--- config.mk ---
export PLATFORM = ihp-sg13g2
export DESIGN_NAME = muldiv_unit
export DESIGN_NICKNAME = d
export VERILOG_FILES = /design/src/rtl/mips_pkg.sv /design/src/rtl/muldiv_step.sv /design/src/rtl/muldiv_unit.sv
export SDC_FILE = /design/constraint.sdc
export NUM_CORES = 1
export LEC_CHECK = 0
export BUFFER_PORTS_ARGS = -buffer_cell sg13g2_buf_2
export CORE_MARGIN = 17
export CORE_UTILIZATION = 55
export CTS_BUF_LIST = sg13g2_buf_4
export CTS_CLUSTER_DIAMETER = 120
export CTS_CLUSTER_SIZE = 5
export DETAILED_ROUTE_END_ITERATION = 6
export PLACE_DENSITY = 0.78
export SLEW_MARGIN = 20
export SYNTH_ARGS = -nofsm -noshare
export SYNTH_HDL_FRONTEND = slang
export SYNTH_HIERARCHICAL = 1
export SYNTH_SLANG_ARGS = --single-unit
--- constraint.sdc ---
create_clock -name clk -period 4.7 [get_ports clk]
set_input_delay 1.41 -clock clk [delete_from_list [all_inputs] [get_ports clk]]
set_output_delay 1.41 -clock clk [all_outputs]
set_load 0.005 [all_outputs]
--- src/rtl/mips_pkg.sv ---
// Shared encodings for the EX-stage multiply/divide unit.
//   MD_*    : 3-bit op codes presented on muldiv_unit.op
//   ST_*    : FSM state encodings used by muldiv_unit
package mips_pkg;

  localparam logic [2:0] MD_MULT  = 3'b000;
  localparam logic [2:0] MD_MULTU = 3'b001;
  localparam logic [2:0] MD_DIV   = 3'b010;
  localparam logic [2:0] MD_DIVU  = 3'b011;
  localparam logic [2:0] MD_MTHI  = 3'b100;
  localparam logic [2:0] MD_MTLO  = 3'b101;

  localparam logic [1:0] ST_IDLE = 2'd0;
  localparam logic [1:0] ST_CALC = 2'd1;
  localparam logic [1:0] ST_FIX  = 2'd2;

endpackage

--- src/rtl/muldiv_step.sv ---
// One radix-2 iteration of the shared multiply/divide datapath (combinational).
//   acc_i     : 2*WIDTH+1 accumulator
//               multiply: {partial product (WIDTH+1), remaining multiplier (WIDTH)}
//               divide  : {partial remainder (WIDTH+1), dividend/quotient (WIDTH)}
//   operand_i : multiplicand (multiply) or divisor (divide), both magnitudes
//   is_div_i  : selects restoring-divide step instead of shift-add step
//   acc_o     : accumulator after this step (divide leaves bit 0 clear)
//   q_bit_o   : quotient bit of this step; the caller ORs it into bit 0
module muldiv_step #(
  parameter int WIDTH = 32
) (
  input  logic [2*WIDTH:0] acc_i,
  input  logic [WIDTH-1:0] operand_i,
  input  logic             is_div_i,
  output logic [2*WIDTH:0] acc_o,
  output logic             q_bit_o
);

  logic [WIDTH:0]   sum;
  logic [2*WIDTH:0] sh;
  logic [WIDTH:0]   upper;
  logic [WIDTH:0]   diff;

  always_comb begin
    // Multiply: conditionally add multiplicand into the upper half, then shift right.
    sum   = acc_i[2*WIDTH:WIDTH] + (acc_i[0] ? {1'b0, operand_i} : '0);
    // Divide: shift left one, trial-subtract divisor from the widened upper half.
    sh    = {acc_i[2*WIDTH-1:0], 1'b0};
    upper = sh[2*WIDTH:WIDTH];
    diff  = upper - {1'b0, operand_i};
    acc_o   = '0;
    q_bit_o = 1'b0;
    if (is_div_i) begin
      // A zero divisor always "fits", giving an all-ones quotient and remainder = dividend.
      q_bit_o = (upper >= {1'b0, operand_i});
      acc_o   = {(q_bit_o ? diff : upper), sh[WIDTH-1:0]};
    end else begin
      acc_o = {1'b0, sum, acc_i[WIDTH-1:1]};
    end
  end

endmodule

--- src/rtl/muldiv_unit.sv ---
// Iterative multiply/divide unit owning the HI/LO register pair.
//   clk, reset (async, active-high)
//   start, op[2:0], a, b : request strobe, op code, rs/rt operands
//   abort                : pipeline flush, cancels any in-flight operation
//   busy                 : operation in flight (33 cycles for mul/div)
//   done                 : one-cycle pulse after HI/LO are written by mul/div
//   hi, lo               : architectural HI/LO registers
//   div_zero             : sticky divide-by-zero flag, cleared by next accepted mul/div
module muldiv_unit
  import mips_pkg::*;
#(
  parameter int WIDTH = 32
) (
  input  logic             clk,
  input  logic             reset,
  input  logic             start,
  input  logic [2:0]       op,
  input  logic [WIDTH-1:0] a,
  input  logic [WIDTH-1:0] b,
  input  logic             abort,
  output logic             busy,
  output logic             done,
  output logic [WIDTH-1:0] hi,
  output logic [WIDTH-1:0] lo,
  output logic             div_zero
);

  localparam int CW = $clog2(WIDTH) + 1;
  localparam logic [CW-1:0] LAST = CW'(WIDTH - 1);

  logic [1:0]         state_q, state_d;
  logic [CW-1:0]      cnt_q, cnt_d;
  logic [2*WIDTH:0]   acc_q, acc_d;
  logic [WIDTH-1:0]   opnd_q, opnd_d;
  logic               is_div_q, is_div_d, sgn_q, sgn_d, sa_q, sa_d, sb_q, sb_d;
  logic [WIDTH-1:0]   hi_q, hi_d, lo_q, lo_d;
  logic               done_q, done_d, dz_q, dz_d;

  logic               is_md_op, op_div, op_sgn;
  logic signed [WIDTH-1:0] a_s, b_s;
  logic               a_neg, b_neg;
  logic [WIDTH-1:0]   a_mag, b_mag;
  logic [2*WIDTH:0]   step_acc;
  logic               step_q;
  logic [2*WIDTH-1:0] prod;
  logic [WIDTH-1:0]   quo, rem;

  function automatic logic [WIDTH-1:0] neg_w(input logic [WIDTH-1:0] v, input logic en);
    return en ? (~v + 1'b1) : v;
  endfunction

  function automatic logic [2*WIDTH-1:0] neg_2w(input logic [2*WIDTH-1:0] v, input logic en);
    return en ? (~v + 1'b1) : v;
  endfunction

  muldiv_step #(.WIDTH(WIDTH)) u_step (
    .acc_i     (acc_q),
    .operand_i (opnd_q),
    .is_div_i  (is_div_q),
    .acc_o     (step_acc),
    .q_bit_o   (step_q)
  );

  always_comb begin
    is_md_op = (op == MD_MULT) || (op == MD_MULTU) || (op == MD_DIV) || (op == MD_DIVU);
    op_div   = (op == MD_DIV) || (op == MD_DIVU);
    op_sgn   = (op == MD_MULT) || (op == MD_DIV);
    a_s      = a;
    b_s      = b;
    a_neg    = op_sgn && (a_s < 0);
    b_neg    = op_sgn && (b_s < 0);
    // Negating the most negative value wraps to itself, which is its correct unsigned magnitude.
    a_mag    = neg_w(a, a_neg);
    b_mag    = neg_w(b, b_neg);

    prod = neg_2w(acc_q[2*WIDTH-1:0], sgn_q && (sa_q ^ sb_q));
    quo  = neg_w(acc_q[WIDTH-1:0], sgn_q && (sa_q ^ sb_q));
    rem  = neg_w(acc_q[2*WIDTH-1:WIDTH], sgn_q && sa_q);

    state_d  = state_q;
    cnt_d    = cnt_q;
    acc_d    = acc_q;
    opnd_d   = opnd_q;
    is_div_d = is_div_q;
    sgn_d    = sgn_q;
    sa_d     = sa_q;
    sb_d     = sb_q;
    hi_d     = hi_q;
    lo_d     = lo_q;
    dz_d     = dz_q;
    done_d   = 1'b0;

    if (abort) begin
      // Flush wins over everything, including a same-cycle request.
      state_d = ST_IDLE;
    end else begin
      case (state_q)
        ST_IDLE: begin
          if (start) begin
            if (op == MD_MTHI) begin
              hi_d = a;
            end else if (op == MD_MTLO) begin
              lo_d = a;
            end else if (is_md_op) begin
              acc_d    = {{(WIDTH+1){1'b0}}, (op_div ? a_mag : b_mag)};
              opnd_d   = op_div ? b_mag : a_mag;
              is_div_d = op_div;
              sgn_d    = op_sgn;
              sa_d     = a_neg;
              sb_d     = b_neg;
              dz_d     = op_div && (b == '0);
              cnt_d    = '0;
              state_d  = ST_CALC;
            end
          end
        end
        ST_CALC: begin
          acc_d = step_acc | {{(2*WIDTH){1'b0}}, step_q};
          cnt_d = cnt_q + 1'b1;
          if (cnt_q == LAST) begin
            state_d = ST_FIX;
          end
        end
        ST_FIX: begin
          if (is_div_q) begin
            lo_d = quo;
            hi_d = rem;
          end else begin
            {hi_d, lo_d} = prod;
          end
          done_d  = 1'b1;
          state_d = ST_IDLE;
        end
        default: state_d = ST_IDLE;
      endcase
    end
  end

  // Control and architectural state
  always_ff @(posedge clk or posedge reset) begin
    if (reset) begin
      state_q <= ST_IDLE;
      cnt_q   <= '0;
      hi_q    <= '0;
      lo_q    <= '0;
      done_q  <= 1'b0;
      dz_q    <= 1'b0;
    end else begin
      state_q <= state_d;
      cnt_q   <= cnt_d;
      hi_q    <= hi_d;
      lo_q    <= lo_d;
      done_q  <= done_d;
      dz_q    <= dz_d;
    end
  end

  // Iteration datapath; only meaningful while the FSM is out of IDLE
  always_ff @(posedge clk) begin
    acc_q    <= acc_d;
    opnd_q   <= opnd_d;
    is_div_q <= is_div_d;
    sgn_q    <= sgn_d;
    sa_q     <= sa_d;
    sb_q     <= sb_d;
  end

  assign busy     = (state_q != ST_IDLE);
  assign done     = done_q;
  assign hi       = hi_q;
  assign lo       = lo_q;
  assign div_zero = dz_q;

endmodule

==> flow_summary.yaml, run 1 <==
power_and_ir_drop:
  vdd.ir_drop.worst_mv: 4.12
  powerDensity_nw_per_um2: 245
  finalPower_mw: 7.92
  p_leak_nw: 1400
logic_synthesis:
  synth_seq_area_share: 0.289
  yosys_register_bits: 175
  synth_cell_type_count: 39
  postSynthAreaPerCell_sq_um: 13.0
  synth_area_leaders: "dfrbpq_1, xnor2_1, o21ai_1"
  yosys_warnings: 4
  synth_top_area_cell: "dfrbpq_1"
  syn-cell-area_sq_um: 29700
  synth_top_area_frac: 0.289
  syn_inst: 2289
run:
  maxCapViolCount: 0
cts:
  cts_tree: "done"
  cts_buffers: 49
  cts.sinks: 175
  htree_levels: 5
  insertion_delay_ps: 410
  cts_root_buf: "buf_4"
  clk_pin_slew_ps: 60
  hold_buffers: 0
  ctsResizeCount: 0
  cts_setup_buffers: 0
  cts_max_path_buffers: 3
min_path:
  min_path_type: "reg2reg"
floorplanning:
  die_x_microns: 266
  tap-cell-count: 0
  initial_core_util: 0.565
  die_y_microns: 266
  dieArea_sq_um: 70900
  core_sq_um: 52600
  ios: 138
  rows: 60
worst_setup_path:
  endpoint: "acc_q[0]"
  worst_path_dominant_cell_family: "compound AO/OA/AOI/OAI gates"
  crit_top_cell: "a221oi_1"
  crit_start: "opnd_q[2]"
  crit_buf_inv: 3
  max_stage_delay_ps: 380
  reg2reg_to: "acc_q[0]"
  r2r_cells: 16
  critPathRequiredTime_ps: 4980
  worstSetupEndpointType: "register"
  worst_setup_path_start_kind: "register"
  r2r_setup_slack_ps: 1320
  cp_max_fo: 8
  crit_slowest_cell: "a221oi_1"
  worstSetupPathType: "reg2reg"
  path_cells: "buf_1, inv_1, a221oi_1, nor4_1, or4_1, a221oi_1, o21ai_1, a221oi_1, o21ai_1, a21oi_2, and2_1, buf_1, nor2_1, nor3_1, a21oi_1, mux2_1"
  reg2reg_from: "opnd_q[2]"
  arrival_ps: 3660
  cp.depth: 16
timing:
  tightest_slew_ps: 434
  slew_headroom: 0.827
  whs_ps: 296
  finalCriticalPeriod_ps: 3380
  finalSetupViolations: 0
  fin_crit_sh: 0.720
  maxSlewViolCount: 0
  skew_ps: 25.1
  setup_tns_ps: 0
  worst_slack_ps: 1320
  finalHoldViolations: 0
  fmax_mhz: 296
  drv_fanout: 1
  rsz0062_at_grt: "false"
place:
  place_hpwl_microns: 66200
  dp_cells: 2553
  post_dp_cell_area_sq_um: 31500
  pre_cts_ws_ps: 1460
  io_buffers: 137
  gp_congestion: 0.595
cells_and_area:
  final_cells: 2617
  final_cell_mix: "o21ai_1, buf_1, nand2_1"
  fin_nets: 2675
  final_common_cell: "o21ai_1"
  final_layout_size_suffix_gt1_frac: 0.0852
  post-route-util: 0.615
  design_area_sq_um: 32300
  diodes: 0
  area_growth_pct: 8.87
global_route:
  gr-total-overflow: 0
  grt_pass1_vias: 16900
  grt_max_degree: 17
  grt_pass1_wl_microns: 119000
  gr-usage-all-layers: 0.145
  antenna_found_initial: 0
drt:
  firstDrtPassIters: 7
  wl_per_cell_microns: 30.8
  drc: 0
  vias_per_cell: 6.91
  drtIter0Drc: 1887
  antenna_left: 0
  drt-total-wl_microns: 80600
  route.vias.total: 18100
run_status:
  violations: "fanout limit"
  outcome: "finished, violations left"
report_power, final:
part	switching (mW)	total, mW	internal, mW
registers	0.439	3.05	2.61
logic	2.46	4.04	1.58
clock network	0.442	0.836	0.393
total	3.34	7.92	4.58
sequential cells by signal, summed over array words and instances, names as in the netlist:
| signal | cells |
|---|---|
| sa_q | 1 |
| is_div_q | 1 |
| sgn_q | 1 |
| div_zero | 1 |
| opnd_q | 32 |
| done | 1 |
| state_q | 2 |
| acc_q | 65 |
| sb_q | 1 |
| cnt_q | 6 |
| hi | 32 |
| lo | 32 |
cell usage after synthesis:
cell type and instances:
nand2b_2 1, a22oi_1 106, buf_1 157, inv_2 1
and3_1 22, buf_16 2, xor2_1 57, nor4_2 7
buf_8 8, nand3_1 58, a21o_1 50, nor3_2 3
nor4_1 36, buf_2 21, nor2_2 17, a21oi_1 195
buf_4 11, mux2_1 78, inv_1 130, a221oi_1 50
nor3_1 58, nor2b_1 32, nand4_1 24, nor2b_2 2
nand2_1 199, nand2b_1 52, nand3b_1 13, nand2_2 4
or4_1 8, tiehi 1, nor2_1 195, or3_1 7
o21ai_1 256, xnor2_1 185, a21oi_2 2, dfrbpq_1 175
and4_1 3, or2_1 22, and2_1 41
logic make-up (layout without fill, tap and decap cells):
group	after synthesis	in the layout	share of synthesized area
AO/OA/AOI/OAI	659	659	0.223
XOR/XNOR	242	242	0.118
buffers and inverters	330	558	0.0837
flip-flops	175	175	0.289
multiplexers	78	78	0.0477
other	1	101	0.000244
AND/OR/NAND/NOR	804	804	0.238
tightest hold or removal path: stages, from the launching register on:
cell and delay (ps):
dfrbpq_1 190, nand2_1 40, o21ai_1 40
worst min path at each step:
| stage | from | to | depth (start not counted) |
|---|---|---|---|
| global placement | hi[0] | hi[0] | 2 |
| global route | lo[7] | lo[7] | 2 |
| CTS | lo[7] | lo[7] | 2 |
| finish | lo[0] | lo[0] | 2 |
| detailed placement | lo[7] | lo[7] | 2 |
| floorplan | opnd_q[5] | opnd_q[5] | 2 |
layer usage:
layer   GRT usage  part of all wire  vias to the layer above  wire length, microns
Metal2      0.330              0.44                     8405                 35600
Metal3      0.249              0.47                     1046                 37700
Metal4    0.00937             0.083                       64                  6680
Metal1          -                 -                     8579                     -
Metal5          0            0.0087                        -                   703
area by class of cell:
| cell class | count | area [sq um] |
|---|---|---|
| Fill cell | 2907 | 20300 |
| Clock buffer | 49 | 711 |
| Inverter | 131 | 715 |
| Tie cell | 101 | 733 |
| Sequential cell | 175 | 8570 |
| Clock inverter | 15 | 81.6 |
| Multi-Input combinational cell | 1783 | 18600 |
| Timing Repair Buffer | 363 | 2880 |
(Power assumes the default switching activity.)
==> run 2, diff against run 1 <==
Settings changed: ABC_AREA set to 1, PLACE_DENSITY 0.78 to 0.82.
Clock period 4.7 ns to 2.8 ns, I/O delays scaled along.
==> flow_summary.yaml, run 2 <==
cells_and_area:
  largest_reg_flops: 65
  seq_area_sq_um: 8590
  final_layout_size_suffix_gt1_frac: 0.137
  diodes: 0
  multiInputGateArea_sq_um: 15900
  final_common_cell: "buf_1"
  final_cell_mix: "buf_1, inv_1, nand2_1"
  fin_nets: 3293
  area_growth_pct: 29.5
  final_cells: 3235
  regMostFlops: "acc_q"
  design_area_sq_um: 35100
  n_fill_cell: 2150
worst_setup_path:
  r2r_cells: 39
  crit_slowest_cell: "dfrbpq_2"
  worstSetupPathType: "reg2reg"
  worst_setup_path_start_kind: "register"
  r2r_setup_slack_ps: -650
  crit_top_cell: "nand2_2"
  critPathRequiredTime_ps: 3090
  reg2reg_to: "acc_q[61]"
  arrival_ps: 3740
  reg2reg_from: "acc_q[32]"
  worstSetupEndpointType: "register"
  cp_max_fo: 3
  max_stage_delay_ps: 240
drt:
  vias_per_cell: 6.66
  drtIter0Drc: 2665
  firstDrtPassIters: 7
  wl_per_cell_microns: 28.7
  antenna_left: 0
  drt-total-wl_microns: 92900
  drc: 15
  route.vias.total: 21500
cts:
  cts_max_path_buffers: 3
  cts_root_buf: "buf_4"
  cts_tree: "done"
  htree_levels: 5
  clk_pin_slew_ps: 80
  cts.sinks: 175
  insertion_delay_ps: 450
  cts_buffers: 49
logic_synthesis:
  synth_cell_type_count: 35
  synth_top_area_cell: "dfrbpq_1"
  postSynthAreaPerCell_sq_um: 11.8
  yosys_warnings: 4
  yosys_register_bits: 175
  yosysMostFrequentCell: "nand2_1"
  synth_seq_area_share: 0.316
  syn_inst: 2305
  synth_area_leaders: "dfrbpq_1, a21oi_1, nand2_1"
  synth_top_area_frac: 0.316
  synth_flop_cell: "dfrbpq_1"
  syn-cell-area_sq_um: 27100
  netlist_top_cells_count: "nand2_1, a21oi_1, inv_1"
global_route:
  antenna_found_initial: 0
  grt_pass1_wl_microns: 134000
  grt_max_degree: 17
  gr-usage-all-layers: 0.176
  grt_pass1_vias: 19100
  gr-total-overflow: 0
place:
  dp_cells: 2775
  gp_congestion: 0.567
  io_buffers: 137
  post_dp_cell_area_sq_um: 30700
  place_hpwl_microns: 59300
timing:
  slew_headroom: 0.821
  finalHoldViolations: 0
  fin_crit_sh: 1.23
  setup_tns_ps: -24640
  worst_slack_ps: -650
  drv_fanout: 1
  fmax_mhz: 290
  tightest_slew_ps: 449
  whs_ps: 296
  finalCriticalPeriod_ps: 3450
  finalSetupViolations: 68
  rsz0062_at_grt: "true"
  maxSlewViolCount: 0
  skew_ps: 47.8
min_path:
  min_path_type: "reg2reg"
  holdPathStages: 2
  min_to: "cnt_q[3]"
  hp-start: "cnt_q[3]"
power_and_ir_drop:
  powerDensity_nw_per_um2: 465
  p_leak_nw: 1090
  vdd.ir_drop.worst_mv: 21.2
  finalPower_mw: 16.3
floorplanning:
  die_y_microns: 256
  tap-cell-count: 0
  core_sq_um: 48600
  initial_core_util: 0.558
  dieArea_sq_um: 65600
  die_x_microns: 256
  ios: 138
  rows: 58
run_status:
  outcome: "finished, violations left"
  violations: "DRC, fanout limit, setup timing"
run:
  maxCapViolCount: 0
## run 2: changes by cell type after synthesis, moves of 24 or more
| cell | delta |
|---|---|
| a21o_1 | -44 |
| a21oi_1 | +118 |
| a221oi_1 | -48 |
| a22oi_1 | -24 |
| and2_1 | -36 |
| buf_1 | -68 |
| inv_1 | +180 |
| mux2_1 | -68 |
| nand2_1 | +135 |
| nand2_2 | +54 |
| nand3_1 | +89 |
| nor4_1 | -29 |
| xnor2_1 | -126 |
| xor2_1 | -27 |
## run 2: repair_timing
action                     4_1_cts  5_1_grt
pin swaps                       27       60
hold buffers                     0        0
setup endpoints to repair       36       82
resized for setup               44      106
setup buffers                  376      126
## run 2: kinds of logic (layout without fill, tap and decap cells)
| logic type | Yosys count | count (layout) | share of synthesized area |
|---|---|---|---|
| compound gates | 648 | 648 | 0.224 |
| xor+xnor | 89 | 89 | 0.0476 |
| buf+inv | 437 | 1267 | 0.111 |
| flops | 175 | 175 | 0.316 |
| mux | 10 | 10 | 0.00669 |
| other cells | 1 | 101 | 0.000268 |
| simple gates | 945 | 945 | 0.295 |
## run 2: area by class of cell
type / count / share of cell area
inverter: 321 / 0.0513
timing repair buffer: 882 / 0.208
multi-input combinational: 1692 / 0.453
clock inverter: 15 / 0.00232
tie: 101 / 0.0209
sequential: 175 / 0.244
clock buffer: 49 / 0.0202
## run 2: worst max-delay path by stage
stage / startpoint / end / slack [ps] / cells past startpoint
CTS: opnd_q[0] / acc_q[60] / -130 / 35
floorplan: b[0] / acc_q[27] / -10 / 19
global placement: b[0] / acc_q[27] / -210 / 20
detailed placement: opnd_q[0] / acc_q[62] / -300 / 35
global route: acc_q[32] / acc_q[63] / -850 / 39
finish: acc_q[32] / acc_q[61] / -650 / 39
## run 2: power breakdown
part           switching [mW]  internal, mW
Clock                   0.785         0.661
Sequential              0.758          4.80
Combinational            5.42          3.92
Total                    6.96          9.38
## run 2: critical path, delay by kind of cell, from the launching register on
kind / cells / cell delay (ps)
DFF: 1 / 240
and+or+nand+nor: 33 / 2550
AOI/OAI and AO/OA: 2 / 160
buffers and inverters: 4 / 300
## run 2: per-layer routing
metal	up-vias	routed length (microns)	global-route usage
Metal1	9495	-	-
Metal2	9582	37900	0.419
Metal3	2338	36000	0.248
Metal4	116	18200	0.0601
Metal5	-	836	0.00285
## run 2: metrics by stage
stage / worst slack (ps) / utilization
after floorplan: -10.1 / -
after global placement: -210 / 0.631
after detailed placement: -298 / 0.632
after CTS: -126 / 0.706
after global routing: -850 / 0.723
final: -650 / 0.723
==> run 3, diff against run 2 <==
Settings changed: CORE_MARGIN 17 to not set, CTS_CLUSTER_DIAMETER 120 to not set.
==> flow_summary.yaml, run 3 (synthesized netlist as in run 2, its figures left out) <==
run_status:
  outcome: "finished, violations left"
  violations: "fanout limit, setup timing"
run:
  maxCapViolCount: 0
power_and_ir_drop:
  p_int_mw: 9.21
  clkPwrFrac: 0.088
  switching_power_mw: 6.36
  p_leak_nw: 1150
  p_comb_frac: 0.558
  pwr-share-seq: 0.354
  powerDensity_nw_per_um2: 465
  finalPower_mw: 15.6
  p_sw_frac: 0.408
  vdd.ir_drop.worst_mv: 16.4
place:
  post_dp_cell_area_sq_um: 30700
  place_hpwl_microns: 59800
  io_buffers: 137
  gp_congestion: 0.567
  dp_cells: 2774
  pre_cts_ws_ps: -324
floorplanning:
  die_x_microns: 257
  dieArea_sq_um: 66100
  initial_core_util: 0.558
  tap-cell-count: 0
  die_y_microns: 257
  rows: 58
  ios: 138
  core_sq_um: 48600
global_route:
  grt_max_degree: 17
  grt_pass1_wl_microns: 117000
  grt_pass1_vias: 17200
  gr-usage-all-layers: 0.150
  antenna_found_initial: 0
  gr-total-overflow: 0
cells_and_area:
  final_common_cell: "buf_1"
  area_growth_pct: 23.5
  diodes: 0
  regMostFlops: "acc_q"
  final_cell_mix: "buf_1, inv_1, a21oi_1"
  design_area_sq_um: 33500
  post-route-util: 0.689
  final_cells: 3011
  fin_nets: 3069
  final_layout_size_suffix_gt1_frac: 0.139
  largest_reg_flops: 65
worst_setup_path:
  worstSetupPathType: "reg2reg"
  arrival_ps: 3680
  max_stage_delay_ps: 220
  reg2reg_to: "acc_q[44]"
  r2r_cells: 39
  reg2reg_from: "opnd_q[0]"
  crit_start: "opnd_q[0]"
  critPathRequiredTime_ps: 3080
  crit_slowest_cell: "dfrbpq_2"
  endpoint: "acc_q[44]"
  worstSetupEndpointType: "register"
  crit_top_cell: "buf_1"
  worst_setup_path_start_kind: "register"
  cp_max_fo: 3
  r2r_setup_slack_ps: -590
drt:
  wl_per_cell_microns: 26.1
  metal3WireLength_microns: 33400
  firstDrtPassIters: 7
  drc: 0
  wl_metal4_microns: 9670
  drtIter0Drc: 1808
  vias_per_cell: 6.38
  antenna_left: 0
  route.vias.total: 19200
  drt-total-wl_microns: 78600
  wl_metal2_microns: 35400
timing:
  worst_slack_ps: -592
  drv_fanout: 1
  fin_crit_sh: 1.21
  rsz0062_at_grt: "true"
  whs_ps: 296
  fmax_mhz: 295
  finalSetupViolations: 40
  finalHoldViolations: 0
  setup_tns_ps: -8510
  maxSlewViolCount: 0
  skew_ps: 18.4
  slew_headroom: 0.853
  tightest_slew_ps: 368
  finalCriticalPeriod_ps: 3390
cts:
  htree_levels: 5
  hold_buffers: 0
  cts_buffers: 49
  cts_tree: "done"
  clk_pin_slew_ps: 60
  cts_max_path_buffers: 3
  cts_root_buf: "buf_4"
  cts.sinks: 175
  insertion_delay_ps: 410
min_path:
  hp-start: "lo[0]"
  min_path_type: "reg2reg"
[run 3: layer usage]
layer / global-route usage / up-vias / share of wire
Metal3: 0.234 / 1462 / 0.42
Metal2: 0.359 / 8670 / 0.45
Metal5: 0 / - / 0.0027
Metal4: 0.0215 / 42 / 0.12
Metal1: - / 9047 / -
[run 3: worst min path at each step]
| stage | end | slack, ps | cells after the start |
|---|---|---|---|
| floorplan | cnt_q[3] | 260 | 2 |
| global placement | cnt_q[3] | 270 | 2 |
| detailed placement | lo[8] | 280 | 2 |
| CTS | cnt_q[3] | 300 | 2 |
| global route | lo[10] | 320 | 2 |
| finish | lo[0] | 300 | 2 |
[run 3: power by group through the flow]
stage	clock [mW]	combinational (mW)	sequential (mW)
after floorplan	0	4.83	5.30
after global placement	0	6.72	5.48
after detailed placement	0	6.97	5.52
after CTS	1.35	7.43	5.48
after global routing	1.48	9.41	5.59
final	1.37	8.68	5.52
[run 3: cell type report]
class                           instances  area [sq um]
Timing Repair Buffer                  658          5690
Sequential cell                       175          8590
Multi-Input combinational cell       1692         15900
Inverter                              321          1830
Tie cell                              101           733
Clock buffer                           49           711
Fill cell                            2380         15100
Clock inverter                         15          81.6
[run 3: repair_timing]
action,CTS,global route
pin swaps,11,39
gates cloned,0,0
endpoints found under the setup margin,35,74
resized for setup,37,95
setup buffers,117,80
[run 3: worst max-delay path: cells and delay by family, from the launching register on]
kind | cells | cell delay (ps)
AND/OR/NAND/NOR | 15 | 1280
AO/OA/AOI/OAI | 3 | 200
buffers and inverters | 21 | 1580
flip-flops | 1 | 220
